$ cat src/rtl/prog_loader_pkg.sv
// prog_loader_pkg: shared states and constants for the serial program loader
package prog_loader_pkg;
    typedef enum logic [2:0] {IDLE, CNT_HI, CNT_LO, B0, B1, B2, WRITE, CHK} state_t;
    localparam logic [7:0]  DEF_SYNC_BYTE = 8'hA5;
    localparam logic [15:0] MAX_WORDS     = 16'd1024;
endpackage

$ cat src/rtl/loader_timeout.sv
// loader_timeout: inter-byte idle watchdog; down-counter reloaded by i_clr, expires at zero while enabled
module loader_timeout #(
    parameter int TIMEOUT = 50_000_000
)(
    input  logic i_clk,
    input  logic i_rst,
    input  logic i_clr,
    input  logic i_en,
    output logic o_expire
);
    localparam int W = TIMEOUT > 1 ? $clog2(TIMEOUT) : 1;
    localparam logic [W-1:0] LOAD = W'(TIMEOUT > 0 ? TIMEOUT - 1 : 0);
    logic [W-1:0] r_cnt;
    // reload on clear, otherwise count idle cycles down to zero and hold there
    always_ff @(posedge i_clk or posedge i_rst) begin
        if (i_rst) r_cnt <= LOAD;
        else if (i_clr) r_cnt <= LOAD;
        else if (i_en && r_cnt != '0) r_cnt <= r_cnt - 1'b1;
    end
    assign o_expire = (TIMEOUT != 0) && i_en && (r_cnt == '0);
endmodule

$ cat src/rtl/prog_loader.sv
// prog_loader: assembles 18-bit words from a byte stream and writes program memory; optional XOR check byte via PROG_LOADER_CHKSUM_EN
module prog_loader
    import prog_loader_pkg::*;
#(
    parameter int          ADDR_W    = 10,
    parameter int          DATA_W    = 18,
    parameter logic [7:0]  SYNC_BYTE = DEF_SYNC_BYTE,
    parameter int          TIMEOUT   = 50_000_000
)(
    input  logic              i_clk,
    input  logic              i_rst,
    input  logic [7:0]        i_rx_data,
    input  logic              i_rx_valid,
    output logic              o_rx_ready,
    output logic              o_we,
    output logic [ADDR_W-1:0] o_waddr,
    output logic [DATA_W-1:0] o_wdata,
    output logic              o_hold,
    output logic              o_done,
    output logic              o_err
);
    state_t            r_state;
    logic [15:0]       r_cnt;
    logic [ADDR_W-1:0] r_addr;
    logic [DATA_W-1:0] r_word;
    logic              r_rx_ready, r_we, r_hold, r_done, r_err;
    logic              w_accept, w_expire, w_abort, w_finish, w_chk_bad;
    logic [15:0]       w_cnt;

    assign w_accept = i_rx_valid && r_rx_ready;
    assign w_cnt    = {r_cnt[15:8], i_rx_data};
`ifdef PROG_LOADER_CHKSUM_EN
    logic [7:0] r_chk;
    assign w_chk_bad = r_state == CHK && i_rx_data != r_chk;
    assign w_finish  = w_accept && r_state == CHK;
`else
    assign w_chk_bad = 1'b0;
    assign w_finish  = r_state == WRITE && r_cnt == 16'd1;
`endif
    // the watchdog outranks any byte arriving in the same cycle
    assign w_abort = w_expire || (w_accept && ((r_state == CNT_LO && (w_cnt == 16'd0 || w_cnt > MAX_WORDS))
                     || (r_state == B0 && |i_rx_data[7:2]) || w_chk_bad));

    loader_timeout #(.TIMEOUT(TIMEOUT)) u_timeout (
        .i_clk    (i_clk),
        .i_rst    (i_rst),
        .i_clr    (r_state == IDLE || w_accept),
        .i_en     (r_state != IDLE),
        .o_expire (w_expire)
    );

    // frame sequencer; every output is a register so WE/WDATA line up in the WRITE cycle
    always_ff @(posedge i_clk or posedge i_rst) begin
        if (i_rst) begin
            r_state    <= IDLE;
            r_cnt      <= '0;
            r_addr     <= '0;
            r_word     <= '0;
            r_rx_ready <= 1'b0;
            r_we       <= 1'b0;
            r_hold     <= 1'b0;
            r_done     <= 1'b0;
            r_err      <= 1'b0;
`ifdef PROG_LOADER_CHKSUM_EN
            r_chk      <= '0;
`endif
        end else begin
            r_rx_ready <= 1'b1;
            r_we       <= 1'b0;
            if (w_abort) begin
                r_state <= IDLE;
                r_err   <= 1'b1;
                r_hold  <= 1'b0;
            end else if (w_finish) begin
                r_state <= IDLE;
                r_done  <= 1'b1;
                r_hold  <= 1'b0;
            end else begin
                case (r_state)
                    IDLE: if (w_accept && i_rx_data == SYNC_BYTE) begin
                        r_state <= CNT_HI;
                        r_hold  <= 1'b1;
                        r_done  <= 1'b0;
                        r_err   <= 1'b0;
                        r_addr  <= '0;
`ifdef PROG_LOADER_CHKSUM_EN
                        r_chk   <= '0;
`endif
                    end
                    CNT_HI: if (w_accept) begin
                        r_cnt[15:8] <= i_rx_data;
                        r_state     <= CNT_LO;
                    end
                    CNT_LO: if (w_accept) begin
                        r_cnt   <= w_cnt;
                        r_state <= B0;
                    end
                    B0, B1, B2: if (w_accept) begin
                        if (r_state == B0) r_word[DATA_W-1:16] <= i_rx_data[1:0];
                        if (r_state == B1) r_word[15:8] <= i_rx_data;
                        if (r_state == B2) r_word[7:0] <= i_rx_data;
`ifdef PROG_LOADER_CHKSUM_EN
                        r_chk <= r_chk ^ i_rx_data;
`endif
                        r_state    <= r_state == B0 ? B1 : r_state == B1 ? B2 : WRITE;
                        r_we       <= r_state == B2;
                        r_rx_ready <= r_state != B2;
                    end
                    WRITE: begin
                        r_addr  <= r_addr + 1'b1;
                        r_cnt   <= r_cnt - 1'b1;
`ifdef PROG_LOADER_CHKSUM_EN
                        r_state <= r_cnt == 16'd1 ? CHK : B0;
`else
                        r_state <= B0;
`endif
                    end
                    default: r_state <= IDLE;
                endcase
            end
        end
    end

    assign o_rx_ready = r_rx_ready;
    assign o_we       = r_we;
    assign o_waddr    = r_addr;
    assign o_wdata    = r_word;
    assign o_hold     = r_hold;
    assign o_done     = r_done;
    assign o_err      = r_err;
endmodule

$ cat config.mk
export PLATFORM = asap7
export DESIGN_NAME = prog_loader
export DESIGN_NICKNAME = d
export VERILOG_FILES = /design/src/rtl/prog_loader_pkg.sv /design/src/rtl/loader_timeout.sv /design/src/rtl/prog_loader.sv
export SDC_FILE = /design/constraint.sdc
export NUM_CORES = 1
export LEC_CHECK = 0
export CAP_MARGIN = 40
export CORE_UTILIZATION = 64
export CORNER = TC
export CTS_CLUSTER_SIZE = 14
export DETAILED_ROUTE_END_ITERATION = 12
export DONT_BUFFER_PORTS = 1
export HOLD_SLACK_MARGIN = 5.0
export PLACE_DENSITY_LB_ADDON = 0.05
export SETUP_SLACK_MARGIN = 40.0
export SKIP_CTS_REPAIR_TIMING = 1
export SYNTH_ARGS = -nofsm -noshare
export SYNTH_HDL_FRONTEND = slang
export SYNTH_SLANG_ARGS = --single-unit
$ cat constraint.sdc
# times in ps, capacitances in fF
create_clock -name i_clk -period 360 [get_ports i_clk]
set_input_delay 0 -clock i_clk [delete_from_list [all_inputs] [get_ports i_clk]]
set_output_delay 0 -clock i_clk [all_outputs]
set_load 5 [all_outputs]
# Word level (Yosys, flattened, before mapping)
# Cells that the tools add are included.
# W data, S select, Z words.
word_totals:
  register_bits: 78
  inputBits: 11
classes:
  n_addsub: 3
  order_cmp: 1
  eq_ne: 17
  mux: 34
  n_bitwise: 3
  n_reduce_logical: 39
op_table:
  columns: ["operator", "n"]
  rows:
  - ["$mux W26", 2]
  - ["$logic_not A26 Y1", 1]
  - ["$reduce_bool A26 Y1", 1]
  - ["$sub A26 B1 Y26 const B", 1]
  - ["$pmux W8 S3", 1]
  - ["$pmux W10 S2", 1]
  - ["$reduce_and A5 Y1", 4]
  - ["$mux W3", 6]
  - ["$mux W1", 17]
  - ["$eq A16 B1 Y1 const B", 1]
  - ["$gt A16 B11 Y1 const B", 1]
  - ["$logic_not A16 Y1", 1]
  - ["$mux W8", 2]
  - ["$pmux W8 S2", 1]
  - ["$reduce_bool A2 Y1", 8]
  - ["$sub A16 B1 Y16 const B", 1]
  - ["$pmux W3 S5", 1]
  - ["$ne A4 B4 Y1 const B", 3]
  - ["$reduce_and A4 Y1", 3]
  - ["$add A10 B1 Y10 const B", 1]
  - ["$mux W10", 1]
  - ["$eq A3 B3 Y1 const B", 3]
  - ["$reduce_bool A3 Y1", 3]
  - ["$eq A8 B8 Y1 const B", 1]
  - ["other kinds (15)", 32]

# Logic depth before layout (Yosys ltp)
# Gate-level depths: netlist of the first run.
depth:
  ltp_word: 8
  mapped_depth: 9
  mapped_depth_nobuf: 6

# Hierarchy
# From an unflattened synthesis of the first run, not the netlist that was laid out.
unflattened:
  hier_cells: 526
  area_unflattened_um2: 72.229
by_module_without_submodules:
  columns: ["module", "n_inst", "cells_each", "area_each_um2", "seq_area_each_um2"]
  rows:
  - ["prog_loader", 1, 351, 47.575, 19.712]
  - ["loader_timeout", 1, 175, 24.655, 9.856]

# Worst setup path after synthesis of the first run
# Ideal clock, no wire load.
synth_path:
  kind: "register to register"
  startpoint: "register u_timeout.r_cnt[3]"
  endpoint: "register u_timeout.r_cnt[21]"
  setup_time_ps: 26.0
  arrival_time_ps: 303.4
  slack_ps: 30.6
  path_stages_with_launch: 8
  path_buffers: 1
  period_less_slack_ps: 329.4
  path_cell_list: "DFFASRHQNx1 -> AND5x2 -> NAND3x1 -> OR5x1 -> AND2x2 -> BUFx3 -> AO21x1 -> AOI21x1"
synth_between:
  elab_chain_cells: 3
  word_cells_on_any_way: 6
  cone_classes: "add/sub: 1; mux: 2; reduce/logical: 3"
synth_lines:
  columns: ["item", "line_no", "source"]
  rows:
  - ["start, declared", "loader_timeout.sv:13", "logic [W-1:0] r_cnt;"]
  - ["start signal, assigned", "loader_timeout.sv:18", "else if (i_en && r_cnt != '0) r_cnt <= r_cnt - 1'b1;"]
  - ["$sub A26 B1 Y26 / $reduce_bool A26 Y1 (equally long branches)", "loader_timeout.sv:18", null]
  - ["$mux W26 / $logic_and A1 B1 Y1 (equally long branches)", "loader_timeout.sv:18", null]
  - ["$mux W26 / $reduce_bool A2 Y1 (equally long branches)", null, null]
# Several ways; a longest one is shown, not always the timed one. The select of a mux whose other input is x is not followed.
# A chain may end at the register's enable or synchronous reset.

# Worst setup path in the final report of the first run
layout_path:
  startpoint: "register u_timeout.r_cnt[0]"
  endpoint: "register r_word[2], in the netlist o_wdata[2]"
layout_between:
  elab_chain_cells: 5
layout_lines:
  columns: ["item", "line_no", "source"]
  rows:
  - ["$logic_not A26 Y1", "loader_timeout.sv:20", "assign o_expire = (TIMEOUT != 0) && i_en && (r_cnt == '0);"]
  - ["$logic_and A1 B1 Y1", "loader_timeout.sv:20", null]
  - ["$logic_or A1 B1 Y1", "prog_loader.sv:41", "assign w_abort = w_expire || (w_accept && ((r_state == CNT_LO && (w_cnt == 16'd0 || w_cnt > MAX_WORDS))"]
  - ["$not A1 Y1 (no source line)", null, null]
  - ["$reduce_and A5 Y1 (no source line)", null, null]
  - ["end signal, assigned by index", "prog_loader.sv:99", "if (r_state == B0) r_word[DATA_W-1:16] <= i_rx_data[1:0];"]
  - ["end signal, assigned", "prog_loader.sv:101", "if (r_state == B2) r_word[7:0] <= i_rx_data;"]
  - ["end, declared", "prog_loader.sv:25", "logic [DATA_W-1:0] r_word;"]
# Every way passes these cells.

==> results of run 1 <==
## layout by cell type, fill, tap and decap left out, drive strengths merged
cell | Yosys | routed
OR3 | 17 | 17
OAI21 | 6 | 6
XOR2 | 2 | 2
OR2 | 12 | 12
OA22 | 2 | 2
NOR2 | 16 | 16
OA211 | 2 | 2
OAI22 | 3 | 3
AND4 | 17 | 17
BUF | 19 | 99
AOI21 | 20 | 20
NAND2 | 20 | 20
DFFASRHQN | 78 | 78
NOR3 | 3 | 3
XNOR2 | 7 | 7
AND5 | 8 | 8
AO21 | 31 | 31
NAND3 | 5 | 5
AND2 | 29 | 30
AND3 | 41 | 41
AOI22 | 5 | 5
TIEHI | 1 | 78
OR5 | 5 | 5
AO221 | 7 | 7
INV | 67 | 70
OR4 | 13 | 15
OA21 | 36 | 36
AO22 | 7 | 7
AO32 | 7 | 7
## logic make-up (layout without fill, tap and decap cells)
kind of cell / count (synthesis) / count (layout)
flip-flops: 78 / 78
buffers and inverters: 86 / 169
AND/OR/NAND/NOR: 186 / 189
AO/OA/AOI/OAI: 126 / 126
other: 1 / 78
XOR/XNOR: 9 / 9
## worst max-delay path, stage by stage, from the launching register on
cell and delay [ps]:
DFFASRHQNx1 75, AND5x2 50, AND3x2 38, AND5x2 48
BUFx6f 24, OR4x2 27, OR2x2 24, OA21x2 21
## registers in the layout, indices dropped and copies added (netlist names)
register         flops
o_done               1
o_err                1
o_hold               1
o_rx_ready           1
o_waddr             10
o_wdata             18
o_we                 1
r_cnt               16
r_state              3
u_timeout.r_cnt     26
## cell usage after synthesis
master,number,share of area (%)
DFFASRHQNx1,78,43
INVx1,65,4.2
AND3x1,40,5.1
OA21x2,36,5.4
AO21x1,31,4.0
AND2x2,29,3.7
AOI21x1,20,3.4
NAND2x1,20,2.6
AND4x1,17,2.5
OR3x1,17,2.2
NOR2x1,15,1.9
OR4x1,13,1.9
OR2x2,12,1.5
BUFx2,11,1.2
AO221x1,7,1.5
AO32x1,7,1.2
XNOR2x2,7,1.6
OAI21x1,6,1.0
AND5x1,5,0.86
AO22x2,5,1.1
AOI22x1,5,1.1
BUFx6f,5,1.1
NAND3x1,5,1.2
OR5x1,5,0.86
AND5x2,3,1.3
BUFx3,3,0.39
OAI22x1,3,0.64
AO22x1,2,0.39
NOR3x1,2,0.47
OA211x2,2,0.34
OA22x2,2,0.43
XOR2x2,2,0.47
AND3x2,1,0.15
INVx2,1,0.086
INVx3,1,0.11
NOR2x2,1,0.21
NOR3x2,1,0.43
TIEHIx1,1,0.064
## metal layers
metal	global-route usage (%)	vias to the layer above
M7	0	-
M6	0	0
M5	3.58	0
M4	3.07	53
M3	21.1	548
M2	26.7	2985
M1	-	1956
## stage by stage
| step | cell area (sq um) | hold slack (ps) | setup WS [ps] | util, % |
|---|---|---|---|---|
| floorplan | 71.6 | 5.19 | 33.1 | - |
| global placement | 73.6 | 7.57 | 18.4 | 71.8 |
| detailed placement | 73.6 | 7.80 | 13.0 | 71.8 |
| CTS | 75.3 | -72.8 | 7.35 | 73.5 |
| global route | 82.0 | 4.44 | 27.8 | 80.0 |
| finish | 82.0 | 9.73 | 34.2 | 80.0 |
## layout make-up
| class | instances | area share (%) |
|---|---|---|
| inverter | 67 | 3.72 |
| multi-input combinational | 324 | 42.5 |
| clock inverter | 3 | 0.302 |
| sequential | 78 | 36.1 |
| tie | 78 | 4.16 |
| timing repair buffer | 86 | 8.80 |
| clock buffer | 13 | 1.80 |
| tap | 74 | 2.63 |
## worst paths after layout
kind,slack (ps),to,startpoint,cells after the start
hold reg to reg,57,o_wdata[16]$_DFFE_PP0P_,o_wdata[16]$_DFFE_PP0P_,1
min in group asynchronous,24,o_waddr[5]$_DFFE_PP0P_,i_rst,7
hold / removal,10,r_cnt[0]$_DFFE_PP0P_,i_rx_data[0],4
setup / recovery,34,o_wdata[2]$_DFFE_PP0P_,u_timeout.r_cnt[0]$_DFFE_PP1P_,7
setup reg to reg,34,o_wdata[2]$_DFFE_PP0P_,u_timeout.r_cnt[0]$_DFFE_PP1P_,7
max in group asynchronous,249,u_timeout.r_cnt[20]$_DFFE_PP1P_,i_rst,7
## power groups by stage
| stage | Combinational [mW] | Clock (mW) | Sequential (mW) |
|---|---|---|---|
| 2_1_floorplan | 0.430 | 0 | 0.370 |
| 3_3_place_gp | 0.447 | 0 | 0.383 |
| 3_5_place_dp | 0.454 | 0 | 0.385 |
| 4_1_cts | 0.455 | 0.168 | 0.376 |
| 5_1_grt | 0.554 | 0.178 | 0.372 |
| 6_report | 0.536 | 0.168 | 0.369 |
==> run metrics, run 1 <==
status=completed; Detail Route M4 WL=251 um; largest net degree at the start of global routing=50; nets@finish=655; total number of vias=5542; DPL Wire Length=980 um; DRT Pass-1 Iters=4; synthesized area=68.2 sq um; clock-pin transition on the worst setup and hold timing paths=41 ps; minimum clock period=326 ps; Num CTS Buffers=9; synthesized flop and latch total=78; Final period util=90.5%; type of origin of the critical path=register; Net Sw Frac=42.8%; fin cells=723; XOR/XNOR Fraction of Synth Area=2.12%; IO Pins=44; HP Class=primary input to register; layout cell share with drive strength beyond 1=34.5%; ANT cells=0; Final Power=1.07 mW; Synth Instances=486; Slew headroom=54.0%; GPL Wtd Cong=0.593; number of global-route vias before repair=4441; fmax=3070 MHz; Leakage Power=64.0 nW; wire per inst=2.18 um; GRT Util Overall=11.0%; dpl cells=636; GR Overflow Total=0; footprint of the multi-input gates=34.9 sq um; Warnings, synthesis=1; first-pass GRT wire length=2180 um; Pint=0.614 mW; Hold Violations, Final=0; Clock power frac=15.7%; ANT nets after route=0; clk_skew=6.75 ps; clk sinks=78; Setup Viol. Count Final=0; TritonCTS clock tree=built; Slew @ Worst Pin=147 ps; Area Overhead vs Synth=20.3%; sw power=0.459 mW; worst-case clock buffer depth=2; Filler cells=468; Top Layer Used=M5; fin. max-slew vios=0; Max Fanout on Critical Path=7; WS Path Type=register to register; Port Buffer Count=0; mean post-synth cell area=0.140 sq um; clock root buffer=BUFx2; MaxCap Viol Count=0; num rows=37; WL final=1580 um; die height=12.3 um; Distinct cells, synth=38; CTS H-tree depth=3; DRT M2 WL=502 um; post-synthesis sequential area ratio=43.4%; Data arrival, critical path=377 ps; FF+latch area=29.6 sq um; part of the power in registers=34.4%; setup tns final=0 ps; Crit path required time=412 ps; later-pin clock latency in the skew report=68 ps; largest family of logic cells by synthesized area=simple AND/OR/NAND/NOR gates; DRC viols=0; DR iter-0 viols=223; die area=152 sq um; pwr/cell area=13100 nW/um^2; simple-gate share of the synthesized area=27.0%; Max VDD drop=0.00748 V; Adder-Cell Fraction of Synth Area=0%; crit end category=register; RSZ-0062 raised after global routing=true; Starting Density=66.5%; core region area=102 sq um; vias per cell=7.67; compound-cell area share of the yosys netlist=20.4%; M3 wire len=774 um; Die W=12.3 um; Comb power frac=50.0%
(Power assumes the default switching activity.)
==> run 2, diff against run 1 <==
CORE_MARGIN = 2   (was default)
==> run metrics, run 2 (synthesis gave the netlist of run 1 again) <==
status=completed (unchanged); Max Fanout on Critical Path=6 (was 7); RSZ-0062 raised after global routing=true (unchanged); pwr/cell area=12800 nW/um^2 (was 13100 nW/um^2); Final period util=89.6% (was 90.5%); GR Overflow Total=0 (unchanged); GPL Wtd Cong=0.604 (was 0.593); Detail Route M4 WL=307 um (was 251 um); DRT Pass-1 Iters=4 (unchanged); Pint=0.611 mW (was 0.614 mW); CP delay by family, top=simple AND/OR/NAND/NOR gates (unchanged); HP Class=primary input to register (unchanged); Comb power frac=52.1% (was 50.0%); r2r endpoint=r_cnt[0]$_DFFE_PP0P_ (was o_wdata[2]$_DFFE_PP0P_); clk_skew=7.42 ps (was 6.75 ps); type of origin of the critical path=register (unchanged); Area Overhead vs Synth=23.1% (was 20.3%); GRT Util Overall=7.88% (was 11.0%); Num CTS Buffers=9 (unchanged); hold slack=8.58 ps (was 9.73 ps); Slew @ Worst Pin=107 ps (was 147 ps); Slew headroom=66.5% (was 54.0%); worst r2r src=u_timeout.r_cnt[6]$_DFFE_PP1P_ (was u_timeout.r_cnt[0]$_DFFE_PP1P_); wire per inst=2.26 um (was 2.18 um); Max VDD drop=0.00757 V (was 0.00748 V); Hold Violations, Final=0 (unchanged); die area=205 sq um (was 152 sq um); nets@finish=668 (was 655); vias per cell=7.71 (was 7.67); num rows=37 (unchanged); DPL Wire Length=1010 um (was 980 um); layout cell share with drive strength beyond 1=35.2% (was 34.5%); hold path cells=5 (was 4); worst-case clock buffer depth=2 (unchanged); WL final=1660 um (was 1580 um); part of the power in registers=34.5% (was 34.4%); DRC viols=0 (unchanged); first-pass GRT wire length=2170 um (was 2180 um); DRT M2 WL=515 um (was 502 um); stages on the worst setup path=6 (was 7); clock root buffer=BUFx2 (unchanged); crit end category=register (unchanged); Layout Utilization=81.9% (was 80.0%); Port Buffer Count=0 (unchanged); pre-CTS WS=13.2 ps (was 13.0 ps); CP max stage delay=77 ps (was 75 ps); slowest CP cell=DFFASRHQNx1 (unchanged); Largest register FFs=26 (unchanged); sw power=0.461 mW (was 0.459 mW); total number of vias=5670 (was 5542); Crit path required time=421 ps (was 412 ps); Data arrival, critical path=384 ps (was 377 ps); Worst R2R Setup Slack=37 ps (was 34 ps); Setup Viol. Count Final=0 (unchanged); ANT nets after route=0 (unchanged); worst-path cell chain=AND2x2 -> AND3x4 -> AND5x2 -> OR4x2 -> OR4x1 -> OA211x2 (was AND5x2 -> AND3x2 -> AND5x2 -> BUFx6f -> OR4x2 -> OR2x2 -> OA21x2); TritonCTS clock tree=built (unchanged); Net Sw Frac=43.0% (was 42.8%); CTS H-tree depth=3 (unchanged); most frequent cells in the layout=DFFASRHQNx1, TIEHIx1, INVx1, BUFx2, BUFx3 (unchanged); fin. max-slew vios=0 (unchanged); die height=14.3 um (was 12.3 um); Starting Density=66.5% (unchanged); Clock power frac=13.4% (was 15.7%); Leakage Power=66.9 nW (was 64.0 nW); largest net degree at the start of global routing=51 (was 50); clock-pin transition on the worst setup and hold timing paths=37 ps (was 41 ps); IO Pins=44 (unchanged); number of global-route vias before repair=4397 (was 4441); ANT cells=0 (unchanged); FF-to-FF path depth=6 (was 7); fmax=3100 MHz (was 3070 MHz); WS Path Type=register to register (unchanged); DR iter-0 viols=182 (was 223); later-pin clock latency in the skew report=68 ps (about the same); register bank with the most flops=u_timeout.r_cnt (unchanged); minimum clock period=323 ps (was 326 ps); worst path buffer plus inverter count=0 (was 1); MaxCap Viol Count=0 (unchanged); PnR worst setup slack=37.5 ps (was 34.2 ps); M3 wire len=777 um (was 774 um); WHS Endpoint=o_err$_DFFE_PP0P_ (was r_cnt[0]$_DFFE_PP0P_); Die W=14.3 um (was 12.3 um); clk sinks=78 (unchanged); worst hold start=i_rx_data[1] (was i_rx_data[0]); core region area=102 sq um (unchanged); setup tns final=0 ps (unchanged)
## run 2: changes by cell type in the layout (fill, tap and decap cells not counted), moves of 3 or more
cell | before | now
AND3x2 | 5 | 2
BUFx10 | 4 | 0
INVx4 | 3 | 0
BUFx8 | 0 | 3
BUFx6f | 4 | 9
BUFx3 | 39 | 47
## run 2: tightest hold or removal path, cell delays in order
cell and delay [ps]:
OR5x1 15, XNOR2x2 24, AO21x1 22, AND2x2 24
AOI21x1 9
## run 2: layer usage
| metal | track usage (%) | vias up |
|---|---|---|
| M2 | 19.4 | 3012 |
| M7 | 0 | - |
| M5 | 2.27 | 2 |
| M3 | 14.4 | 606 |
| M1 | - | 1989 |
| M4 | 2.63 | 61 |
| M6 | 0 | 0 |
## run 2: worst max-delay path by stage
stage / startpoint / to
4_1_cts: u_timeout.r_cnt[0]$_DFFE_PP1P_ / r_cnt[0]$_DFFE_PP0P_
3_3_place_gp: u_timeout.r_cnt[0]$_DFFE_PP1P_ / r_cnt[0]$_DFFE_PP0P_
2_1_floorplan: u_timeout.r_cnt[0]$_DFFE_PP1P_ / r_cnt[0]$_DFFE_PP0P_
6_report: u_timeout.r_cnt[6]$_DFFE_PP1P_ / r_cnt[0]$_DFFE_PP0P_
3_5_place_dp: u_timeout.r_cnt[0]$_DFFE_PP1P_ / r_cnt[0]$_DFFE_PP0P_
5_1_grt: u_timeout.r_cnt[1]$_DFFE_PP1P_ / u_timeout.r_cnt[17]$_DFFE_PP1P_
## run 2: area by class of cell
type | count | area [sq um]
Multi-Input combinational cell | 326 | 35.7
Sequential cell | 78 | 29.6
Fill cell | 455 | 18.6
Timing Repair Buffer | 96 | 8.59
Tie cell | 78 | 3.41
Inverter | 67 | 3.00
Tap cell | 74 | 2.16
Clock buffer | 12 | 1.18
Clock inverter | 3 | 0.219
Timing Repair inverter | 1 | 0.0583
## run 2: power by group through the flow
stage               clock network, mW  registers, mW  logic (mW)
detailed placement                  0          0.379       0.464
CTS                             0.144          0.371       0.466
global route                    0.152          0.374       0.578
finish                          0.144          0.370       0.558
global placement                    0          0.378       0.458
floorplan                           0          0.370       0.430
## run 2: through the flow
step | instances | area [sq um] | power [mW]
after floorplan | 563 | 71.6 | 0.800
after global routing | 735 | 83.9 | 1.10
after CTS | 653 | 75.2 | 0.981
after global placement | 638 | 73.8 | 0.836
after detailed placement | 638 | 73.8 | 0.844
final | 735 | 83.9 | 1.07
==> run 3, diff against run 2 <==
ABC_AREA = 1   (was default)
==> run metrics, run 3 <==
status=completed (unchanged); die area=226 sq um (was 205 sq um); MaxCap Viol Count=0 (unchanged); Starting Density=65.8% (was 66.5%); CTS H-tree depth=3 (unchanged); layout cell share with drive strength beyond 1=28.6% (was 35.2%); DRC viols=0 (unchanged); Die W=15.0 um (was 14.3 um); most frequent cell after synthesis=INVx1 (was DFFASRHQNx1); synthesized area=78.0 sq um (was 68.2 sq um); GPL Wtd Cong=0.595 (was 0.604); Final period util=94.9% (was 89.6%); Crit path required time=408 ps (was 421 ps); ANT cells=0 (unchanged); fmax=2930 MHz (was 3100 MHz); Setup Viol. Count Final=0 (unchanged); first-pass GRT wire length=2260 um (was 2170 um); Num CTS Buffers=9 (unchanged); register bank with the most flops=u_timeout.r_cnt (unchanged); clk_skew=4.45 ps (was 7.42 ps); asr flop ratio synth=100% (unchanged); Slew @ Worst Pin=131 ps (was 107 ps); clk sinks=78 (unchanged); wire per inst=1.97 um (was 2.26 um); simple-gate share of the synthesized area=31.0% (was 27.0%); most common cell after layout, fill and taps aside=INVx1; HP Class=primary input to register (unchanged); TritonCTS clock tree=built (unchanged); Net Sw Frac=48.2% (was 43.0%); largest family of logic cells by synthesized area=simple AND/OR/NAND/NOR gates (unchanged); core region area=118 sq um (was 102 sq um); DR iter-0 viols=58 (was 182); placed inst area=84.2 sq um (was 73.8 sq um); Synth area leaders=DFFASRHQNx1, OAI21x1, NAND2x1, NAND3x1, NOR2x1 (was DFFASRHQNx1, OA21x2, AND3x1, INVx1, AO21x1); most frequent cells in the layout=INVx1, DFFASRHQNx1, TIEHIx1, NAND2x1, OAI21x1 (was DFFASRHQNx1, TIEHIx1, INVx1, BUFx2, BUFx3); Leakage Power=72.0 nW (was 66.9 nW); synthesized flop and latch total=78 (unchanged); WS Path Type=register to register (unchanged); part of the power in registers=30.0% (was 34.5%); crit end category=register (unchanged); number of global-route vias before repair=4670 (was 4397); clock-pin transition on the worst setup and hold timing paths=26 ps (was 37 ps); mean post-synth cell area=0.138 sq um (was 0.140 sq um); RSZ-0062 raised after global routing=true (unchanged); post-synthesis sequential area ratio=37.9% (was 43.4%); fin area=93.4 sq um (was 83.9 sq um); CP max stage delay=76 ps (was 77 ps); slowest CP cell=DFFASRHQNx1 (unchanged); Area Overhead vs Synth=19.8% (was 23.1%); setup tns final=0 ps (unchanged); nets@finish=744 (was 668); Warnings, synthesis=1 (unchanged); die height=15.0 um (was 14.3 um); Comb power frac=54.7% (was 52.1%); Largest register FFs=26 (unchanged); Hold Violations, Final=0 (unchanged); fin. max-slew vios=0 (unchanged); Adder-Cell Fraction of Synth Area=0% (unchanged); minimum clock period=341 ps (was 323 ps); Data arrival, critical path=389 ps (was 384 ps); total number of vias=5471 (was 5670); DRT Pass-1 Iters=4 (unchanged); XOR/XNOR Fraction of Synth Area=5.55% (was 2.12%); clock root buffer=BUFx4 (was BUFx2); pwr/cell area=12800 nW/um^2 (about the same); top_reg_cell synth=DFFASRHQNx1 (unchanged); Commonest cells post-synth=INVx1, DFFASRHQNx1, NAND2x1 (was DFFASRHQNx1, INVx1, AND3x1); Max VDD drop=0.00680 V (was 0.00757 V); Clock power frac=15.3% (was 13.4%); num rows=40 (was 37); Synth Instances=566 (was 486); later-pin clock latency in the skew report=64 ps (was 68 ps); Max Fanout on Critical Path=8 (was 6); largest net degree at the start of global routing=41 (was 51); crit-path most repeated cell=NAND2x2; worst-path cell chain=NAND2x2 -> NOR2x2 -> NAND2x2 -> NOR3x2 -> NAND3x2 -> OAI21x1 -> BUFx6f -> NOR2x2 -> BUFx6f -> NAND3x1 -> NAND2x2 (was AND2x2 -> AND3x4 -> AND5x2 -> OR4x2 -> OR4x1 -> OA211x2); IO Pins=44 (unchanged); sw power=0.577 mW (was 0.461 mW); leading area contributor after synthesis=DFFASRHQNx1 (unchanged); WL final=1620 um (was 1660 um); type of origin of the critical path=register (unchanged); Slew headroom=59.0% (was 66.5%); Distinct cells, synth=36 (was 38); ANT nets after route=0 (unchanged); Port Buffer Count=0 (unchanged); worst-case clock buffer depth=2 (unchanged); GRT Util Overall=7.62% (was 7.88%); Pint=0.621 mW (was 0.611 mW); compound-cell area share of the yosys netlist=17.3% (was 20.4%); DPL Wire Length=1080 um (was 1010 um); Synth top area share=37.9% (was 43.4%); GR Overflow Total=0 (unchanged); vias per cell=6.69 (was 7.71)
[run 3: changes by cell type after synthesis, sizes merged, moves of 15 or more]
cell | before | now
NAND2 | 20 | 87
OAI21 | 6 | 59
NOR2 | 16 | 49
NAND3 | 5 | 37
INV | 67 | 97
AND3 | 41 | 13
OA21 | 36 | 15
AND2 | 29 | 12
AND4 | 17 | 1
XOR2 | 2 | 17
[run 3: power by group through the flow]
| stage | Clock, mW | Sequential [mW] | Combinational, mW |
|---|---|---|---|
| after floorplan | 0 | 0.359 | 0.526 |
| after global placement | 0 | 0.368 | 0.564 |
| after detailed placement | 0 | 0.369 | 0.570 |
| after CTS | 0.185 | 0.362 | 0.572 |
| after global routing | 0.193 | 0.363 | 0.682 |
| final | 0.183 | 0.359 | 0.656 |
[run 3: kinds of logic after synthesis]
| family | after synthesis |
|---|---|
| other cells | 1 |
| simple gates | 224 |
| compound gates | 121 |
| flops | 78 |
| xor+xnor | 27 |
| buf+inv | 115 |
[run 3: worst paths after layout]
check / from / end / slack [ps] / cells past startpoint
max: u_timeout.r_cnt[1]$_DFFE_PP1P_ / o_waddr[0]$_DFFE_PP0P_ / 19 / 11
min: i_rx_valid / u_timeout.r_cnt[14]$_DFFE_PP1P_ / 8 / 5
max reg2reg: u_timeout.r_cnt[1]$_DFFE_PP1P_ / o_waddr[0]$_DFFE_PP0P_ / 19 / 11
min reg2reg: o_wdata[2]$_DFFE_PP0P_ / o_wdata[2]$_DFFE_PP0P_ / 55 / 1
max in group asynchronous: i_rst / u_timeout.r_cnt[24]$_DFFE_PP0P_ / 253 / 5
min in group asynchronous: i_rst / u_timeout.r_cnt[0]$_DFFE_PP1P_ / 9 / 4
[run 3: per-layer routing]
metal	vias up	track usage (%)	wire length, um
M1	2046	-	-
M2	2986	15.4	494
M3	353	17.0	876
M4	74	1.84	154
M5	6	2.63	77
M6	6	0	0
M7	-	0	12
[run 3: cell type report]
| cell class | instances | area [sq um] |
|---|---|---|
| repair inverters | 3 | 0.350 |
| flip-flops and latches | 78 | 29.6 |
| tie cells | 78 | 3.41 |
| clock inverters | 3 | 0.277 |
| multi-input cells | 373 | 42.9 |
| clock buffers | 13 | 1.68 |
| inverters | 97 | 4.58 |
| repair buffers | 93 | 8.30 |
| well taps | 80 | 2.33 |
| fillers | 543 | 25.0 |
[run 3: critical path: cells and delay by family (launching register included)]
family	cells	cell delay, ps
flops	1	76
buf+inv	2	55
compound gates	1	27
simple gates	8	160
[run 3: per-stage QoR]
| step | hold WS (ps) | std cells | setup slack (ps) | power, mW | util (%) |
|---|---|---|---|---|---|
| 2_1_floorplan | 10.4 | 643 | 14.8 | 0.885 | - |
| 3_3_place_gp | 11.3 | 731 | 2.62 | 0.932 | 71.2 |
| 3_5_place_dp | 11.2 | 731 | -2.05 | 0.939 | 71.2 |
| 4_1_cts | -61.5 | 747 | -1.94 | 1.12 | 72.8 |
| 5_1_grt | 8.39 | 818 | 7.56 | 1.24 | 78.9 |
| 6_report | 7.69 | 818 | 18.5 | 1.20 | 78.9 |
